<file path="config.mk">
export PLATFORM = asap7
export DESIGN_NAME = pipeline_stall_controller_flat
export DESIGN_NICKNAME = d
export VERILOG_FILES = /design/src/rtl/pipeline_stall_controller_pkg.sv /design/src/rtl/pipeline_stall_controller_if.sv /design/src/rtl/pipeline_stall_controller_sat_counter.sv /design/src/rtl/pipeline_stall_controller.sv /design/src/flat_wrapper.sv
export SDC_FILE = /design/constraint.sdc
export NUM_CORES = 1
export LEC_CHECK = 0
export ABC_AREA = 1
export BUFFER_PORTS_ARGS = -buffer_cell BUFx4_ASAP7_75t_R
export CORE_MARGIN = 1
export CORE_UTILIZATION = 40
export CORNER = WC
export CTS_BUF_LIST = BUFx4_ASAP7_75t_R BUFx8_ASAP7_75t_R
export DETAILED_ROUTE_END_ITERATION = 16
export PLACE_DENSITY = 0.71
export SYNTH_ARGS = -nofsm -noshare
export SYNTH_HDL_FRONTEND = slang
export SYNTH_HIERARCHICAL = 1
export SYNTH_MINIMUM_KEEP_SIZE = 0
export SYNTH_SLANG_ARGS = --single-unit
</file>
<file path="constraint.sdc">
# times in ps, capacitances in fF
create_clock -name clk -period 520 [get_ports clk]
set_input_delay 130 -clock clk [delete_from_list [all_inputs] [get_ports clk]]
set_output_delay 130 -clock clk [all_outputs]
set_load 1 [all_outputs]
</file>
<file path="src/rtl/pipeline_stall_controller_pkg.sv">
// rtl/pipeline_stall_controller_pkg.sv - shared types and default sizes for the stall controller
package pipeline_ctrl_pkg;

  localparam int REG_W_DEF    = 5;
  localparam int MAX_WAIT_DEF = 16;
  localparam int CNT_W_DEF    = 16;

  typedef enum logic [1:0] {
    RUN   = 2'd0,
    WAIT  = 2'd1,
    FAULT = 2'd2
  } ctrl_state_t;

endpackage

</file>
<file path="src/rtl/pipeline_stall_controller_if.sv">
// rtl/pipeline_stall_controller_if.sv - data-memory request/ready handshake
interface pipeline_stall_controller_if;

  logic mem_req;
  logic mem_ready;

  modport master (output mem_req, input mem_ready);
  modport slave  (input mem_req, output mem_ready);

endinterface

</file>
<file path="src/rtl/pipeline_stall_controller_sat_counter.sv">
// rtl/pipeline_stall_controller_sat_counter.sv - up counter that sticks at all-ones
module sat_counter #(
  parameter int W = 16
) (
  input  logic         clk,
  input  logic         reset,
  input  logic         inc,
  output logic [W-1:0] count
);

  logic [W-1:0] count_q;

  always_ff @(posedge clk or posedge reset) begin
    if (reset) begin
      count_q <= '0;
    end else if (inc && (count_q != {W{1'b1}})) begin
      count_q <= count_q + W'(1);
    end
  end

  assign count = count_q;

endmodule

</file>
<file path="src/rtl/pipeline_stall_controller.sv">
// rtl/pipeline_stall_controller.sv - load-use/branch/memory-wait stall and flush sequencer
module pipeline_stall_controller
  import pipeline_ctrl_pkg::*;
#(
  parameter int REG_W    = REG_W_DEF,
  parameter int MAX_WAIT = MAX_WAIT_DEF,
  parameter int CNT_W    = CNT_W_DEF
) (
  input  logic                         clk,
  input  logic                         reset,
  input  logic [REG_W-1:0]             Rs1D,
  input  logic [REG_W-1:0]             Rs2D,
  input  logic [REG_W-1:0]             RdE,
  input  logic                         MemReadE,
  input  logic                         PCSrcE,
  input  logic                         MemAccessM,
  pipeline_stall_controller_if.master  mem,
  output logic                         StallF,
  output logic                         StallD,
  output logic                         StallE,
  output logic                         StallM,
  output logic                         FlushD,
  output logic                         FlushE,
  output logic                         FlushW,
  output logic                         fault,
  output logic [CNT_W-1:0]             stall_cycles
);

  localparam int WCW = (MAX_WAIT > 2) ? $clog2(MAX_WAIT) : 1;

  ctrl_state_t    state_q, state_d;
  logic [WCW-1:0] wait_cnt_q, wait_cnt_d;
  logic           mem_req_c;
  logic           lw_stall;
  logic           mem_hold;
  logic           pipe_rules;

  assign lw_stall = MemReadE && (RdE != '0) && ((RdE == Rs1D) || (RdE == Rs2D));
  assign mem_hold = MemAccessM && !mem.mem_ready;

  always_ff @(posedge clk or posedge reset) begin
    if (reset) begin
      state_q    <= RUN;
      wait_cnt_q <= '0;
    end else begin
      state_q    <= state_d;
      wait_cnt_q <= wait_cnt_d;
    end
  end

  always_comb begin
    state_d    = state_q;
    wait_cnt_d = wait_cnt_q;
    mem_req_c  = 1'b0;
    StallF     = 1'b0;
    StallD     = 1'b0;
    StallE     = 1'b0;
    StallM     = 1'b0;
    FlushD     = 1'b0;
    FlushE     = 1'b0;
    FlushW     = 1'b0;
    pipe_rules = 1'b0;

    case (state_q)
      RUN: begin
        if (mem_hold) begin
          mem_req_c  = 1'b1;
          {StallF, StallD, StallE, StallM, FlushW} = 5'b11111;
          state_d    = WAIT;
          wait_cnt_d = WCW'(1);
        end else begin
          mem_req_c  = MemAccessM;
          pipe_rules = 1'b1;
        end
      end
      WAIT: begin
        mem_req_c = 1'b1;
        if (mem_hold) begin
          {StallF, StallD, StallE, StallM, FlushW} = 5'b11111;
          if (wait_cnt_q == WCW'(MAX_WAIT - 1)) begin
            state_d = FAULT;
          end else begin
            wait_cnt_d = wait_cnt_q + WCW'(1);
          end
        end else begin
          // ready (or a dropped access) releases the pipe this same cycle
          state_d    = RUN;
          wait_cnt_d = '0;
          pipe_rules = 1'b1;
        end
      end
      FAULT: begin
        {StallF, StallD, StallE, StallM, FlushW} = 5'b11111;
      end
      default: begin
        state_d    = RUN;
        wait_cnt_d = '0;
      end
    endcase

    if (pipe_rules) begin
      if (PCSrcE) begin
        FlushD = 1'b1;
        FlushE = 1'b1;
      end else if (lw_stall) begin
        StallF = 1'b1;
        StallD = 1'b1;
        FlushE = 1'b1;
      end
    end

    if (reset) begin
      mem_req_c = 1'b0;
      {StallF, StallD, StallE, StallM, FlushD, FlushE, FlushW} = 7'b0;
    end
  end

  assign mem.mem_req = mem_req_c;
  assign fault       = (state_q == FAULT) && !reset;

  sat_counter #(.W(CNT_W)) u_stall_cnt (
    .clk   (clk),
    .reset (reset),
    .inc   (StallF),
    .count (stall_cycles)
  );

endmodule

</file>
<file path="src/flat_wrapper.sv">
// flat-port wrapper written by rule: the top's interface ports become plain ports
module pipeline_stall_controller_flat import pipeline_ctrl_pkg::*;
#(
  parameter int REG_W    = REG_W_DEF,
  parameter int MAX_WAIT = MAX_WAIT_DEF,
  parameter int CNT_W    = CNT_W_DEF
)
  (clk, reset, Rs1D, Rs2D, RdE, MemReadE, PCSrcE, MemAccessM, StallF, StallD, StallE, StallM, FlushD, FlushE, FlushW, fault, stall_cycles, mem_mem_req, mem_mem_ready);
  pipeline_stall_controller_if mem_i ();
  input  logic clk;
  input  logic reset;
  input  logic [REG_W-1:0] Rs1D;
  input  logic [REG_W-1:0] Rs2D;
  input  logic [REG_W-1:0] RdE;
  input  logic MemReadE;
  input  logic PCSrcE;
  input  logic MemAccessM;
  output logic StallF;
  output logic StallD;
  output logic StallE;
  output logic StallM;
  output logic FlushD;
  output logic FlushE;
  output logic FlushW;
  output logic fault;
  output logic [CNT_W-1:0] stall_cycles;
  output wire logic [$bits(mem_i.mem_req)-1:0] mem_mem_req;
  input wire logic [$bits(mem_i.mem_ready)-1:0] mem_mem_ready;
  assign mem_mem_req = mem_i.mem_req;
  assign mem_i.mem_ready = mem_mem_ready;
  pipeline_stall_controller #(.REG_W(REG_W), .MAX_WAIT(MAX_WAIT), .CNT_W(CNT_W)) u_core (.clk(clk), .reset(reset), .Rs1D(Rs1D), .Rs2D(Rs2D), .RdE(RdE), .MemReadE(MemReadE), .PCSrcE(PCSrcE), .MemAccessM(MemAccessM), .mem(mem_i), .StallF(StallF), .StallD(StallD), .StallE(StallE), .StallM(StallM), .FlushD(FlushD), .FlushE(FlushE), .FlushW(FlushW), .fault(fault), .stall_cycles(stall_cycles));
endmodule
</file>
<file path="asap7_excerpts/config.mk">
# Excerpt of asap7/config.mk
# A value set with ?= is a default, which the design's own settings replace.
export DONT_USE_CELLS          = *x1p*_ASAP7* *xp*_ASAP7*
export DONT_USE_CELLS          += SDF* ICG*
export IO_PLACER_H             ?= M4
export IO_PLACER_V             ?= M5
export PLACE_DENSITY ?= 0.60
export MIN_ROUTING_LAYER       ?= M2
export MIN_CLK_ROUTING_LAYER   ?= M4
export MAX_ROUTING_LAYER       ?= M7
</file>
<file path="asap7_excerpts/tech.lef">
# Excerpt of asap7/lef/asap7_tech_1x_201209.lef
LAYER M2
  TYPE ROUTING ;
  DIRECTION HORIZONTAL ;
  WIDTH 0.018 ;
  PITCH 0.045 0.036 ;
END M2
LAYER M3
  TYPE ROUTING ;
  DIRECTION VERTICAL ;
  PITCH 0.036 ;
  WIDTH 0.018 ;
END M3
LAYER M4
  TYPE ROUTING ;
  DIRECTION HORIZONTAL ;
  PITCH 0.048 ;
  WIDTH 0.024 ;
END M4
LAYER M5
  TYPE ROUTING ;
  DIRECTION VERTICAL ;
  PITCH 0.048 ;
  WIDTH 0.024 ;
END M5
LAYER M6
  TYPE ROUTING ;
  DIRECTION HORIZONTAL ;
  PITCH 0.064 ;
  WIDTH 0.032 ;
END M6
LAYER M7
  TYPE ROUTING ;
  DIRECTION VERTICAL ;
  PITCH 0.064 ;
  WIDTH 0.032 ;
  TYPE ROUTING ;
  DIRECTION VERTICAL ;
END M7
# Excerpt of asap7/lef/asap7sc7p5t_28_R_1x_220121a.lef
SITE asap7sc7p5t
  CLASS CORE ;
  SIZE 0.054 BY 0.270 ;
END asap7sc7p5t
</file>
<file path="asap7_excerpts/setRC.tcl">
# Excerpt of asap7/setRC.tcl
# Resistance in kohm and capacitance in fF, per um of wire. Final timing uses extracted values instead.
set_layer_rc -layer M2 -resistance 4.62311E-02 -capacitance 1.84542E-01
set_layer_rc -layer M3 -resistance 3.63251E-02 -capacitance 1.53955E-01
set_layer_rc -layer M4 -resistance 2.03083E-02 -capacitance 1.89434E-01
set_layer_rc -layer M5 -resistance 1.93005E-02 -capacitance 1.71593E-01
set_layer_rc -layer M6 -resistance 1.18619E-02 -capacitance 1.76146E-01
set_layer_rc -layer M7 -resistance 1.25311E-02 -capacitance 1.47030E-01
set_wire_rc -signal -resistance 3.23151E-02 -capacitance 1.73323E-01
set_wire_rc -clock -resistance 5.13971E-02 -capacitance 1.44549E-01
</file>
<file path="asap7_excerpts/cells.lib">
/* An excerpt, not the whole library; the values are those that the flow read. Cells: for some kinds
   of gate, the type with the most instances after synthesis (run 1). It also covers part of the
   worst setup path after layout (run 1). Some of that path's arcs have their delay table, with only
   the index points near the path's slews and loads. Where several tables fit an arc's edges, the
   slowest sets its delay; tables that set no delay on this path are left out. The other tables are
   samples, cut to their first index points. All files have the units and conditions of the first.
   Other cells, attributes and tables are omitted. */
/* asap7/lib/NLDM/asap7sc7p5t_AO_RVT_SS_nldm_211120.lib.gz */
library (asap7sc7p5t_AO_RVT_SS_nldm_211120) {
  delay_model : table_lookup;
  capacitive_load_unit (1,ff);
  leakage_power_unit : "1pW";
  time_unit : "1ps";
  voltage_unit : "1V";
  nom_temperature : 100;
  nom_voltage : 0.63;
  operating_conditions (PVT_0P63V_100C) {
    process : 1;
    temperature : 100;
    voltage : 0.63;
  }
  lu_table_template (delay_template_7x7_x1) {
    variable_1 : input_net_transition;
    variable_2 : total_output_net_capacitance;
  }
  cell (AOI21x1_ASAP7_75t_R) {
    area : 0.11664;
    pin (Y) {
      direction : output;
      function : "(!A1 * !B) + (!A2 * !B)";
      max_capacitance : 23.04;
      timing () {
        related_pin : "A2";
        timing_sense : negative_unate;
        timing_type : combinational;
        cell_fall (delay_template_7x7_x1) {
          index_1 ("5, 10, 20");
          index_2 ("0.36, 0.72");
          values ( \
            "9.17228, 10.7989", \
            "10.5141, 12.1533", \
            "12.8582, 14.7071" \
          );
        }
      }
    }
    pin (A1) {
      direction : input;
      capacitance : 1.02945;
    }
    pin (A2) {
      direction : input;
      capacitance : 0.885352;
    }
    pin (B) {
      direction : input;
      capacitance : 1.06635;
    }
  }
}
/* asap7/lib/NLDM/asap7sc7p5t_INVBUF_RVT_SS_nldm_220122.lib.gz */
library (asap7sc7p5t_INVBUF_RVT_SS_nldm_211120) {
  lu_table_template (delay_template_7x7_x1) {
    variable_1 : input_net_transition;
    variable_2 : total_output_net_capacitance;
  }
  cell (BUFx4_ASAP7_75t_R) {
    area : 0.10206;
    pin (Y) {
      direction : output;
      function : "A";
      max_capacitance : 184.32;
      timing () {
        related_pin : "A";
        timing_sense : positive_unate;
        timing_type : combinational;
        cell_fall (delay_template_7x7_x1) {
          index_1 ("5, 10, 20");
          index_2 ("2.88, 5.76");
          values ( \
            "39.754, 45.3062", \
            "41.3493, 46.899", \
            "44.8485, 50.4083" \
          );
        }
      }
    }
    pin (A) {
      direction : input;
      capacitance : 0.511385;
    }
  }
  cell (INVx1_ASAP7_75t_R) {
    area : 0.04374;
    leakage_power () {
      value : 707.158;
    }
    pin (Y) {
      direction : output;
      function : "!A";
      max_capacitance : 46.08;
    }
    pin (A) {
      direction : input;
      capacitance : 0.578766;
    }
  }
}
/* asap7/lib/NLDM/asap7sc7p5t_OA_RVT_SS_nldm_211120.lib.gz */
library (asap7sc7p5t_OA_RVT_SS_nldm_211120) {
  lu_table_template (delay_template_7x7_x1) {
    variable_1 : input_net_transition;
    variable_2 : total_output_net_capacitance;
  }
  cell (OAI21x1_ASAP7_75t_R) {
    area : 0.11664;
    pin (Y) {
      direction : output;
      function : "(!A1 * !A2) + (!B)";
      max_capacitance : 46.08;
      timing () {
        related_pin : "A1";
        timing_sense : negative_unate;
        timing_type : combinational;
        cell_rise (delay_template_7x7_x1) {
          index_1 ("20, 40, 80");
          index_2 ("1.44, 2.88, 5.76");
          values ( \
            "24.2141, 33.5061, 51.8059", \
            "30.4295, 39.6214, 58.0573", \
            "39.0261, 51.4414, 71.398" \
          );
        }
      }
    }
    pin (A1) {
      direction : input;
      capacitance : 1.02824;
    }
    pin (A2) {
      direction : input;
      capacitance : 0.874367;
    }
    pin (B) {
      direction : input;
      capacitance : 1.16756;
    }
  }
}
/* asap7/lib/NLDM/asap7sc7p5t_SEQ_RVT_SS_nldm_220123.lib */
library (asap7sc7p5t_SEQ_RVT_SS_nldm_220123) {
  power_lut_template (passive_power_template_7x1) {
    variable_1 : input_transition_time;
  }
  cell (DFFASRHQNx1_ASAP7_75t_R) {
    area : 0.37908;
    leakage_power () {
      value : 4004.39;
    }
    pin (QN) {
      direction : output;
      function : "IQN";
      max_capacitance : 46.08;
    }
    pin (CLK) {
      direction : input;
      capacitance : 0.433982;
      internal_power () {
        when : "(!D * !RESETN * !SETN * !QN)";
        rise_power (passive_power_template_7x1) {
          index_1 ("5, 10");
          values ( \
            "0.212268, 0.210696" \
          );
        }
      }
    }
    pin (D) {
      direction : input;
      capacitance : 0.527811;
    }
    pin (RESETN) {
      direction : input;
      capacitance : 0.704025;
    }
    pin (SETN) {
      direction : input;
      capacitance : 1.02641;
    }
    ff (IQN,IQNN) {
      clear : "!SETN";
      clocked_on : "CLK";
      next_state : "!D";
      preset : "!RESETN";
    }
  }
}
/* asap7/lib/NLDM/asap7sc7p5t_SIMPLE_RVT_SS_nldm_211120.lib.gz */
library (asap7sc7p5t_SIMPLE_RVT_SS_nldm_211120) {
  lu_table_template (delay_template_7x7_x1) {
    variable_1 : input_net_transition;
    variable_2 : total_output_net_capacitance;
  }
  cell (NAND2x1_ASAP7_75t_R) {
    area : 0.08748;
    leakage_power () {
      value : 1019.9;
    }
    pin (Y) {
      direction : output;
      function : "(!A) + (!B)";
      max_capacitance : 46.08;
    }
    pin (A) {
      direction : input;
      capacitance : 0.924899;
    }
    pin (B) {
      direction : input;
      capacitance : 0.924444;
    }
  }
  cell (NAND3x1_ASAP7_75t_R) {
    area : 0.16038;
    pin (Y) {
      direction : output;
      function : "(!A) + (!B) + (!C)";
      max_capacitance : 46.08;
      timing () {
        related_pin : "C";
        timing_sense : negative_unate;
        timing_type : combinational;
        cell_rise (delay_template_7x7_x1) {
          index_1 ("10, 20, 40");
          index_2 ("0.72, 1.44");
          values ( \
            "22.3286, 27.2082", \
            "25.7117, 30.7018", \
            "33.1053, 38.0944" \
          );
        }
      }
    }
    pin (A) {
      direction : input;
      capacitance : 1.2053;
    }
    pin (B) {
      direction : input;
      capacitance : 1.17111;
    }
    pin (C) {
      direction : input;
      capacitance : 1.11928;
    }
  }
  cell (NOR2x1_ASAP7_75t_R) {
    area : 0.08748;
    leakage_power () {
      value : 1352.53;
    }
    pin (Y) {
      direction : output;
      function : "(!A * !B)";
      max_capacitance : 46.08;
      timing () {
        related_pin : "B";
        timing_sense : negative_unate;
        timing_type : combinational;
        cell_fall (delay_template_7x7_x1) {
          index_1 ("10, 20, 40");
          index_2 ("0.72, 1.44");
          values ( \
            "11.8605, 15.5936", \
            "15.4593, 19.281", \
            "20.5977, 25.8017" \
          );
        }
      }
    }
    pin (A) {
      direction : input;
      capacitance : 0.940205;
    }
    pin (B) {
      direction : input;
      capacitance : 0.955654;
    }
  }
  cell (XNOR2x2_ASAP7_75t_R) {
    area : 0.16038;
    pin (Y) {
      direction : output;
      function : "(A * B) + (!A * !B)";
      max_capacitance : 92.16;
      timing () {
        related_pin : "A";
        timing_sense : negative_unate;
        timing_type : combinational;
        when : "!B";
        cell_fall (delay_template_7x7_x1) {
          index_1 ("5, 10, 20");
          index_2 ("1.44, 2.88, 5.76");
          values ( \
            "50.7673, 56.3379, 65.3392", \
            "52.5217, 58.1019, 67.1152", \
            "55.9613, 61.532, 70.52" \
          );
        }
      }
    }
    pin (A) {
      direction : input;
      capacitance : 0.902191;
    }
    pin (B) {
      direction : input;
      capacitance : 0.858791;
    }
  }
}
</file>
### Cells and area after synthesis (run 1), for the excerpt's cell types

Cells by type:

| cell | count | total area (um^2) |
|---|---|---|
| INVx1 | 29 | 1.268 |
| DFFASRHQNx1 | 22 | 8.340 |
| NAND2x1 | 20 | 1.750 |
| NOR2x1 | 20 | 1.750 |
| NAND3x1 | 10 | 1.604 |
| XNOR2x2 | 10 | 1.604 |
| OAI21x1 | 10 | 1.166 |
| AOI21x1 | 9 | 1.050 |
| types not in the excerpt (20) | 66 | 7.727 |
| all cells | 196 | 26.259 |

### Slew, load and delay along the final worst setup path (run 1)

Extracted parasitics: loads include the wires, and delays are computed at the effective capacitance, not at the whole load.

| launch | value |
|---|---|
| path type | input -> output |
| arrival at the input port | 130.0 ps |

Arcs:

| cell | timing arc | edge in and out | input wire delay (ps) | input slew (ps) | fanout | load capacitance (fF) | cell delay (ps) | output arrival (ps) |
|---|---|---|---|---|---|---|---|---|
| BUFx4 | A -> Y | rise -> rise | 0.0 | 0.1 | 3 | 2.57 | 31.1 | 161.2 |
| XNOR2x2 | A -> Y | rise -> fall | 0.2 | 19.6 | 1 | 1.10 | 54.5 | 215.8 |
| NAND3x1 | C -> Y | fall -> rise | 0.1 | 16.8 | 1 | 0.98 | 26.4 | 242.3 |
| NOR2x1 | B -> Y | rise -> fall | 0.0 | 32.6 | 1 | 1.05 | 20.8 | 263.1 |
| OAI21x1 | A1 -> Y | fall -> rise | 0.1 | 20.7 | 2 | 1.69 | 26.0 | 289.2 |
| BUFx2 | A -> Y | rise -> rise | 0.1 | 36.5 | 1 | 0.94 | 33.7 | 323.0 |
| AOI21x1 | A2 -> Y | rise -> fall | 0.1 | 13.7 | 1 | 0.54 | 12.3 | 335.3 |
| BUFx4 | A -> Y | fall -> fall | 0.0 | 18.9 | 1 | 1.38 | 41.5 | 376.9 |

| at the end point | value |
|---|---|
| arrival time | 377.1 ps |
| required time | 390.0 ps |
| path slack | 12.9 ps |

==> results of run 1 <==
==> power breakdown <==
group          leakage [uW]  switching (uW)  internal [uW]  total (uW)
Sequential           0.0479            9.99           38.3        48.3
Combinational         0.326            25.5           30.1        55.9
Clock               0.00825            12.8           13.2        26.0
==> cells in the final DEF (no fill, tap or decap), types with 5 or more instances in the layout <==
master | Yosys | routed
BUFx4 | 0 | 48
INVx1 | 29 | 29
DFFASRHQNx1 | 22 | 22
TIEHIx1 | 2 | 22
NAND2x1 | 20 | 20
NOR2x1 | 20 | 19
OAI21x1 | 10 | 10
XNOR2x2 | 10 | 10
BUFx2 | 5 | 9
AOI21x1 | 9 | 9
NAND3x1 | 10 | 9
XOR2x2 | 9 | 9
NOR2x2 | 6 | 7
AND3x1 | 7 | 7
NAND2x2 | 6 | 6
OA21x2 | 5 | 5
NOR3x1 | 5 | 5
==> flip-flops by register name (all words and copies together) (netlist names) <==
name	count
u_core/u_stall_cnt/count	16
u_core/wait_cnt_q	4
u_core/state_q	2
==> worst paths after layout <==
kind / start / to / slack [ps] / depth (start not counted)
worst max-delay path: RdE[4] / FlushE / 13 / 8
worst min-delay path: u_core/wait_cnt_q[2] / u_core/wait_cnt_q[2] / 81 / 1
worst max register to register: u_core/state_q[1] / u_core/u_stall_cnt/count[11] / 41 / 11
worst min register to register: u_core/wait_cnt_q[2] / u_core/wait_cnt_q[2] / 81 / 1
max in group asynchronous: reset / u_core/u_stall_cnt/count[13] / 352 / 2
min in group asynchronous: reset / u_core/wait_cnt_q[0] / 97 / 3
==> Yosys cell counts (5+ instances only) <==
library cell	number	area [um^2]
NOR3x1	5	0.802
NOR2x2	6	0.875
INVx1	29	1.27
XNOR2x2	10	1.60
BUFx2	5	0.365
XOR2x2	9	1.44
OA21x2	5	0.510
DFFASRHQNx1	22	8.34
OAI21x1	10	1.17
NOR2x1	20	1.75
AND3x1	7	0.612
NAND2x2	6	0.875
AOI21x1	9	1.05
NAND3x1	10	1.60
NAND2x1	20	1.75
==> layout make-up <==
class / instances / area, um^2
fill: 338 / 28.7
multi-input combinational: 132 / 15.8
sequential: 22 / 8.34
timing repair buffer: 55 / 5.39
tap: 58 / 1.69
inverter: 34 / 1.57
tie: 22 / 0.962
clock buffer: 4 / 0.481
==> cells by family (layout without fill, tap and decap cells) <==
logic type,count (synthesis),count (layout),share of synthesized area (%)
AND/OR/NAND/NOR,82,82,34.4
buffers and inverters,40,93,8.38
AO/OA/AOI/OAI,31,31,13.5
other,2,22,0.333
XOR/XNOR,19,19,11.6
flip-flops,22,22,31.8
==> stage by stage <==
step	util [%]	setup slack, ps	hold slack (ps)	total power [uW]
final	54.4	12.9	81.2	130
after global routing	54.4	0.884	85.3	135
after CTS	54.3	10.1	81.9	131
after detailed placement	53.3	-0.399	82.4	106
after global placement	53.3	0.816	80.6	105
after floorplan	-	13.2	79.0	86.2
==> what timing repair did <==
item / in CTS / in global routing
gates resized for setup: 0 / 1
endpoints found under the setup margin: 2 / 2
pin swaps: 1 / 1
endpoints found under the hold margin: 0 / 0
setup buffers: 2 / 1
==> critical path, delay by kind of cell <==
kind	cells	cell delay [ps]
xor gates and xnor gates	1	54
and+or+nand+nor	2	47
buffers and inverters	3	106
AOI/OAI and AO/OA	2	38
==> metal layers <==
| metal | routed length [um] | global-route usage (%) | part of all wire, % |
|---|---|---|---|
| M7 | 0 | 0 | 0 |
| M6 | 0 | 0 | 0 |
| M5 | 13 | 1.82 | 2.8 |
| M4 | 48 | 3.20 | 10 |
| M3 | 226 | 11.7 | 49 |
| M2 | 171 | 11.7 | 37 |
==> impl_metrics.toml, run 1 <==
[setup_path]
slowest_delay_ps = 54
cp.arrival_ps = 377
worst_setup_path_start_kind = "primary input"
path_max_fanout = 3
setup.worst_path.end_class = "primary output"
cp_slowest_cell = "XNOR2x2"
cp.required_ps = 390
crit_path_frequent_cell = "BUFx4"
crit_path_cell_trace = "BUFx4 -> XNOR2x2 -> NAND3x1 -> NOR2x1 -> OAI21x1 -> BUFx2 -> AOI21x1 -> BUFx4"
crit_type = "in -> out"

[clock_tree]
clk_pin_slew_ps = 38
cts_tree = "built"
clock-root-buffer = "BUFx4"
clk_latency_ps = 76
clockBufferDepth = 2
h-tree-depth = 1
cts-buffers-inserted = 3
cts_hold_buf = 0
cts_sinks = 22

[hold_path]
hp-class = "reg -> reg"

[layout]
fin_area_um2 = 34.3
final_cells = 327
area_growth_pct = 30.5
diodes = 0
drive_above_1_share_pct = 40.1
nets = 291

[global_route]
grt_pass1_vias = 1757
overflow = 0
grt_max_degree = 17
track_usage_pct = 5.80
grt_pass1_wl_um = 763

[timing]
finClkSkew_ps = 3.88
rsz0062_at_grt = "false"
period_needed_ps = 507
fin_tns_setup_ps = 0
maxSlewHeadroom_pct = 32.0
setup_viol_count_final = 0
tightest_slew_ps = 218
final-hold-violation-count = 0
fmax_mhz = 1970
finalCritPeriodShare_pct = 97.5
slew_violations = 0

[power_and_ir_drop]
p_leak_uw = 0.382
vdd_ir_drop_max_uv = 1120
powerDensity_nw_per_um2 = 3800

[floorplanning]
start_util_pct = 41.7
core_region_area_um2 = 63.0
die_height_um = 10.1
dieArea_um2 = 102
pin_count = 46
rows = 29
die_x_um = 10.1

[yosys]
synthArstFlopShare_pct = 100
synth_cell_type_count = 28
avgSynthCellArea_um2 = 0.134
ys_warn_count = 34
synthFlopType = "DFFASRHQNx1"
synth.cell_area_um2 = 26.3
yosysSeqAreaShare_pct = 31.8
syn_inst = 196
ys_ff_latch = 22

[drt]
vias_per_cell = 5.37
wirelength_um = 458
vias = 1755
drtAntennaViolNets = 0
wl_per_cell_um = 1.40
drc_errors = 0
drt-initial-drc-count = 28
drt-pass1-iter-count = 2

[outcome]
status = "complete, no violations"

[job]
drv_cap = 0

[placement]
placedCellCount = 321
place_congestion = 0.522
dpl_cell_area_um2 = 33.6
dpl.hpwl_um = 384
port_buffers = 45
No activity file was read; power rests on OpenSTA's default activity.
==> run 2: changes to the inputs <==
SYNTH_HIERARCHICAL = default   (was 1)
SYNTH_MINIMUM_KEEP_SIZE = default   (was 0)
==> run 2 against run 1 <==
  * Die area rose by 7.5%
  * Maximum frequency fell by 2.0%
  * Critical path depth fell by 4
  * Non-clock buffer count rose by 12
  * Highest routed layer unchanged
  * Register-to-register slack improved by 4 ps
  * Synthesized cell count rose by 6.1%
  * Design area rose by 7.1%
  * First-iteration DRC count rose by 11%
  * Flip-flop and latch count did not move
  * Sequential power fell by 19%
  * Global-route usage barely moved
  * Utilization fell by 2.4 points
==> impl_metrics.toml, run 2 <==
[outcome]
status = "complete, no violations"

[global_route]
overflow = 0
grt_pass1_vias = 1918
track_usage_pct = 5.76
grt_max_degree = 16
grt_pass1_wl_um = 825

[floorplanning]
die_x_um = 10.5
die_height_um = 10.5
rows = 31
dieArea_um2 = 110
core_region_area_um2 = 70.5
pin_count = 46
start_util_pct = 40.7

[timing]
maxSlewHeadroom_pct = 68.6
fmax_mhz = 1930
hold_slack_ps = 97.1
period_needed_ps = 517
final-hold-violation-count = 0
finalCritPeriodShare_pct = 99.5
final.setup.worst_slack_ps = 2.56
rsz0062_at_grt = "true"
tightest_slew_ps = 101
slew_violations = 0
finClkSkew_ps = 7.19
fin_tns_setup_ps = 0
setup_viol_count_final = 0

[placement]
dpl.hpwl_um = 409
placedCellCount = 340
place_ws_ps = -5.06
port_buffers = 45
place_congestion = 0.530

[clock_tree]
clk_latency_ps = 79
h-tree-depth = 1
cts_hold_buf = 0
clk_pin_slew_ps = 42
clock-root-buffer = "BUFx4"
clockBufferDepth = 2
cts_sinks = 22
cts-buffers-inserted = 3
cts_tree = "built"

[yosys]
synthTopCellsByCount = "24 x INVx1, 22 x DFFASRHQNx1, 20 x NOR2x1"
syn_inst = 208
synth_cell_type_count = 30
avgSynthCellArea_um2 = 0.138
synthFlopType = "DFFASRHQNx1"
yosys.area.top_type = "DFFASRHQNx1"
synthArstFlopShare_pct = 100
synthTopCellsByArea = "DFFASRHQNx1 29%, NAND3x1 8.9%, XOR2x2 8.9%"
synth_most_common_cell = "INVx1"
synth_top_area_share_pct = 29.0
yosysSeqAreaShare_pct = 29.0
synth.cell_area_um2 = 28.7
ys_ff_latch = 22
ys_warn_count = 1

[layout]
final_cells = 350
final_common_cell = "BUFx4"
area_growth_pct = 27.7
drive_above_1_share_pct = 47.6
final_cell_mix = "44 x BUFx4, 22 x DFFASRHQNx1, 22 x TIEHIx1"
nets = 310
largest_register_ffs = 16
diodes = 0

[drt]
wl_per_cell_um = 1.39
drt-initial-drc-count = 31
vias_per_cell = 5.43
drt-pass1-iter-count = 2
vias = 1902
wirelength_um = 486
drc_errors = 0
drtAntennaViolNets = 0

[power_and_ir_drop]
powerDensity_nw_per_um2 = 3070
vdd_ir_drop_max_uv = 834
power.total_uw = 113
p_leak_uw = 0.434

[hold_path]
hp-class = "reg -> reg"
hold_depth = 1

[setup_path]
path_max_fanout = 5
reg2regPathDepth = 8
setup.worst_path.end_class = "primary output"
cp.required_ps = 390
crit_type = "reg -> out"
worst_setup_path_start_kind = "flop"
slowest_delay_ps = 112
cp_slowest_cell = "DFFASRHQNx1"
cp.arrival_ps = 387
crit_path_cell_trace = "INVx1 -> OR4x1 -> OAI21x1 -> BUFx4f"

[job]
drv_cap = 0
run 2: stage by stage:
step / util [%] / instance area [um^2]
5_1_grt: 52.0 / 36.7
3_5_place_dp: 50.6 / 35.7
6_report: 52.0 / 36.7
3_3_place_gp: 50.6 / 35.7
2_1_floorplan: - / 29.8
4_1_cts: 51.7 / 36.5
run 2: final timing paths:
check	startpoint	endpoint	slack, ps
worst max-delay path	u_core.state_q[1]	StallF	3
worst min-delay path	u_core.u_stall_cnt.count[15]	u_core.u_stall_cnt.count[15]	97
worst max register to register	u_core.u_stall_cnt.count[0]	u_core.u_stall_cnt.count[5]	45
worst min register to register	u_core.u_stall_cnt.count[15]	u_core.u_stall_cnt.count[15]	97
max in group asynchronous	reset	u_core.wait_cnt_q[3]	312
min in group asynchronous	reset	u_core.u_stall_cnt.count[12]	98
run 2: layer usage:
metal / part of all wire (%) / routed length (um) / global-route usage [%]
M6: 0 / 0 / 0
M3: 47 / 228 / 10.9
M5: 3.7 / 18 / 1.80
M4: 10 / 49 / 3.12
M7: 0 / 0 / 0
M2: 39 / 189 / 12.4
run 2: cell type report:
class	instances	area, um^2
clock buffer	3	0.306
clock inverter	1	0.0729
fill	372	33.8
inverter	37	1.90
multi-input combinational	136	17.0
sequential	22	8.34
tap	62	1.81
tie	22	0.962
timing repair buffer	67	6.28
run 2: cell families after synthesis:
logic type | count (synthesis) | synth area share, %
xor gates and xnor gates | 23 | 12.8
DFF | 22 | 29.0
buffers and inverters | 49 | 11.8
and+or+nand+nor | 76 | 32.0
AOI/OAI and AO/OA | 37 | 14.2
other | 1 | 0.152
run 2: what timing repair did:
action	CTS	global route
setup endpoints to repair	6	3
setup buffers	4	2
pin swaps	2	5
resized for setup	4	3
gates cloned	0	0
run 2: critical path, delay by kind of cell, from the launching register on:
| kind | cells | cell delay (ps) |
|---|---|---|
| AO/OA/AOI/OAI | 1 | 53 |
| buffers and inverters | 2 | 71 |
| flip-flops | 1 | 112 |
| AND/OR/NAND/NOR | 1 | 71 |
run 2: where the power goes:
part	switching, uW	internal, uW	leakage, uW	total, uW
Clock	13.0	8.83	0.00601	21.9
Combinational	23.8	27.7	0.382	51.8
Sequential	5.52	33.5	0.0455	39.1
Total	42.3	70.0	0.434	113
==> run 3: changes to the inputs <==
CORE_MARGIN = 2.5   (was 1)
SLEW_MARGIN = 40   (was default)
==> run 3 against run 2 <==
  * Clock power is 15% higher
  * First-iteration DRC count is 29% lower
  * Highest routed layer unchanged
  * Cell count is 3.1% lower
==> impl_metrics.toml, run 3 (same netlist as run 2, synthesis figures left out) <==
[outcome]
status = "complete, no violations"

[floorplanning]
die_x_um = 13.5
pin_count = 46
rows = 30
die_height_um = 13.5
start_util_pct = 42.1
dieArea_um2 = 182
core_region_area_um2 = 68.2

[drt]
drt-initial-drc-count = 22
wirelength_um = 560
wl_m3_um = 248
wl_m2_um = 202
drt-pass1-iter-count = 4
drc_errors = 0
dr_wl_m4_um = 84
vias = 1906
top_layer = "M5"
wl_per_cell_um = 1.65
vias_per_cell = 5.62
drtAntennaViolNets = 0

[placement]
dpl_cell_area_um2 = 35.2
place_congestion = 0.521
dpl.hpwl_um = 480
port_buffers = 45
placedCellCount = 331
place_ws_ps = 0.683

[timing]
final-hold-violation-count = 0
maxSlewHeadroom_pct = 64.1
slew_violations = 0
tightest_slew_ps = 115
hold_slack_ps = 77.6
rsz0062_at_grt = "true"
fmax_mhz = 1980
final.setup.worst_slack_ps = 14.2
setup_viol_count_final = 0
period_needed_ps = 506
finalCritPeriodShare_pct = 97.3
finClkSkew_ps = 3.92

[setup_path]
setup.worst_path.end_class = "primary output"
cp.arrival_ps = 376
crit_type = "reg -> out"
cp.required_ps = 390
worst_setup_path_start_kind = "flop"
path_max_fanout = 5

[clock_tree]
cts_hold_buf = 0
cts_tree = "built"
cts_sinks = 22
h-tree-depth = 1
cts-buffers-inserted = 3
clock-root-buffer = "BUFx4"
clk_latency_ps = 75
clk_pin_slew_ps = 37
clockBufferDepth = 2

[layout]
final_cell_mix = "45 x BUFx4, 22 x DFFASRHQNx1, 22 x TIEHIx1"
final_cells = 339
fin_area_um2 = 36.1
area_growth_pct = 25.6
utilization_pct = 52.9
largest_register_ffs = 16
diodes = 0
drive_above_1_share_pct = 45.9
final_common_cell = "BUFx4"
nets = 301

[power_and_ir_drop]
vdd_ir_drop_max_uv = 988
powerDensity_nw_per_um2 = 3210
p_leak_uw = 0.427

[hold_path]
hp-class = "in -> async"

[job]
drv_cap = 0

[global_route]
grt_pass1_wl_um = 885
grt_pass1_vias = 1822
grt_max_degree = 16
overflow = 0
track_usage_pct = 3.81
==> run 3: cell count changes in the layout (fill, tap and decap cells not counted), sizes merged <==
cell,change
INV,-1
BUF,-8
==> run 3: path summary, 6_finish.rpt <==
| check | to | start | slack, ps | cells past startpoint |
|---|---|---|---|---|
| max reg2reg | u_core.u_stall_cnt.count[13] | u_core.u_stall_cnt.count[0] | 60 | 8 |
| min in group clk | u_core.u_stall_cnt.count[15] | u_core.u_stall_cnt.count[15] | 97 | 1 |
| min | u_core.wait_cnt_q[0] | reset | 78 | 2 |
| max in group asynchronous | u_core.u_stall_cnt.count[11] | reset | 332 | 3 |
| max | StallF | u_core.state_q[1] | 14 | 4 |
| min reg2reg | u_core.u_stall_cnt.count[15] | u_core.u_stall_cnt.count[15] | 97 | 1 |
==> run 3: repair_timing <==
item	CTS	global route
pin swaps	1	3
gates resized for setup	2	3
setup buffers	3	1
setup endpoints to repair	5	3
==> run 3: per-stage QoR <==
step | total power, uW | TNS, ps
final | 116 | 0
after global routing | 121 | -19.5
after CTS | 117 | 0
after detailed placement | 91.5 | 0
after global placement | 91.2 | 0
after floorplan | 76.1 | 0
==> run 3: layout make-up <==
class	count	area, um^2
fillers	370	32.2
multi-input cells	136	17.0
flip-flops and latches	22	8.34
repair buffers	58	5.63
inverters	37	1.90
well taps	60	1.75
tie cells	22	0.962
clock buffers	4	0.481
==> run 3: per-layer routing <==
layer  vias up  global-route usage [%]
M7           -                       0
M5           0                    1.23
M2        1031                    7.47
M1         764                       -
M3          90                    6.98
M4          21                    3.11
M6           0                       0
==> run 3: power by group <==
part	leakage, uW	internal [uW]	switching, uW
Combinational	0.373	27.1	24.1
Sequential	0.0455	33.5	5.55
Clock	0.00825	13.2	11.9
Total	0.427	73.9	41.5
==> run 3: critical path, cell delays in order, from the launching register on <==
cell and delay [ps]:
DFFASRHQNx1 115, INVx1 28, OR4x1 68, OAI21x1 47, BUFx4f 41
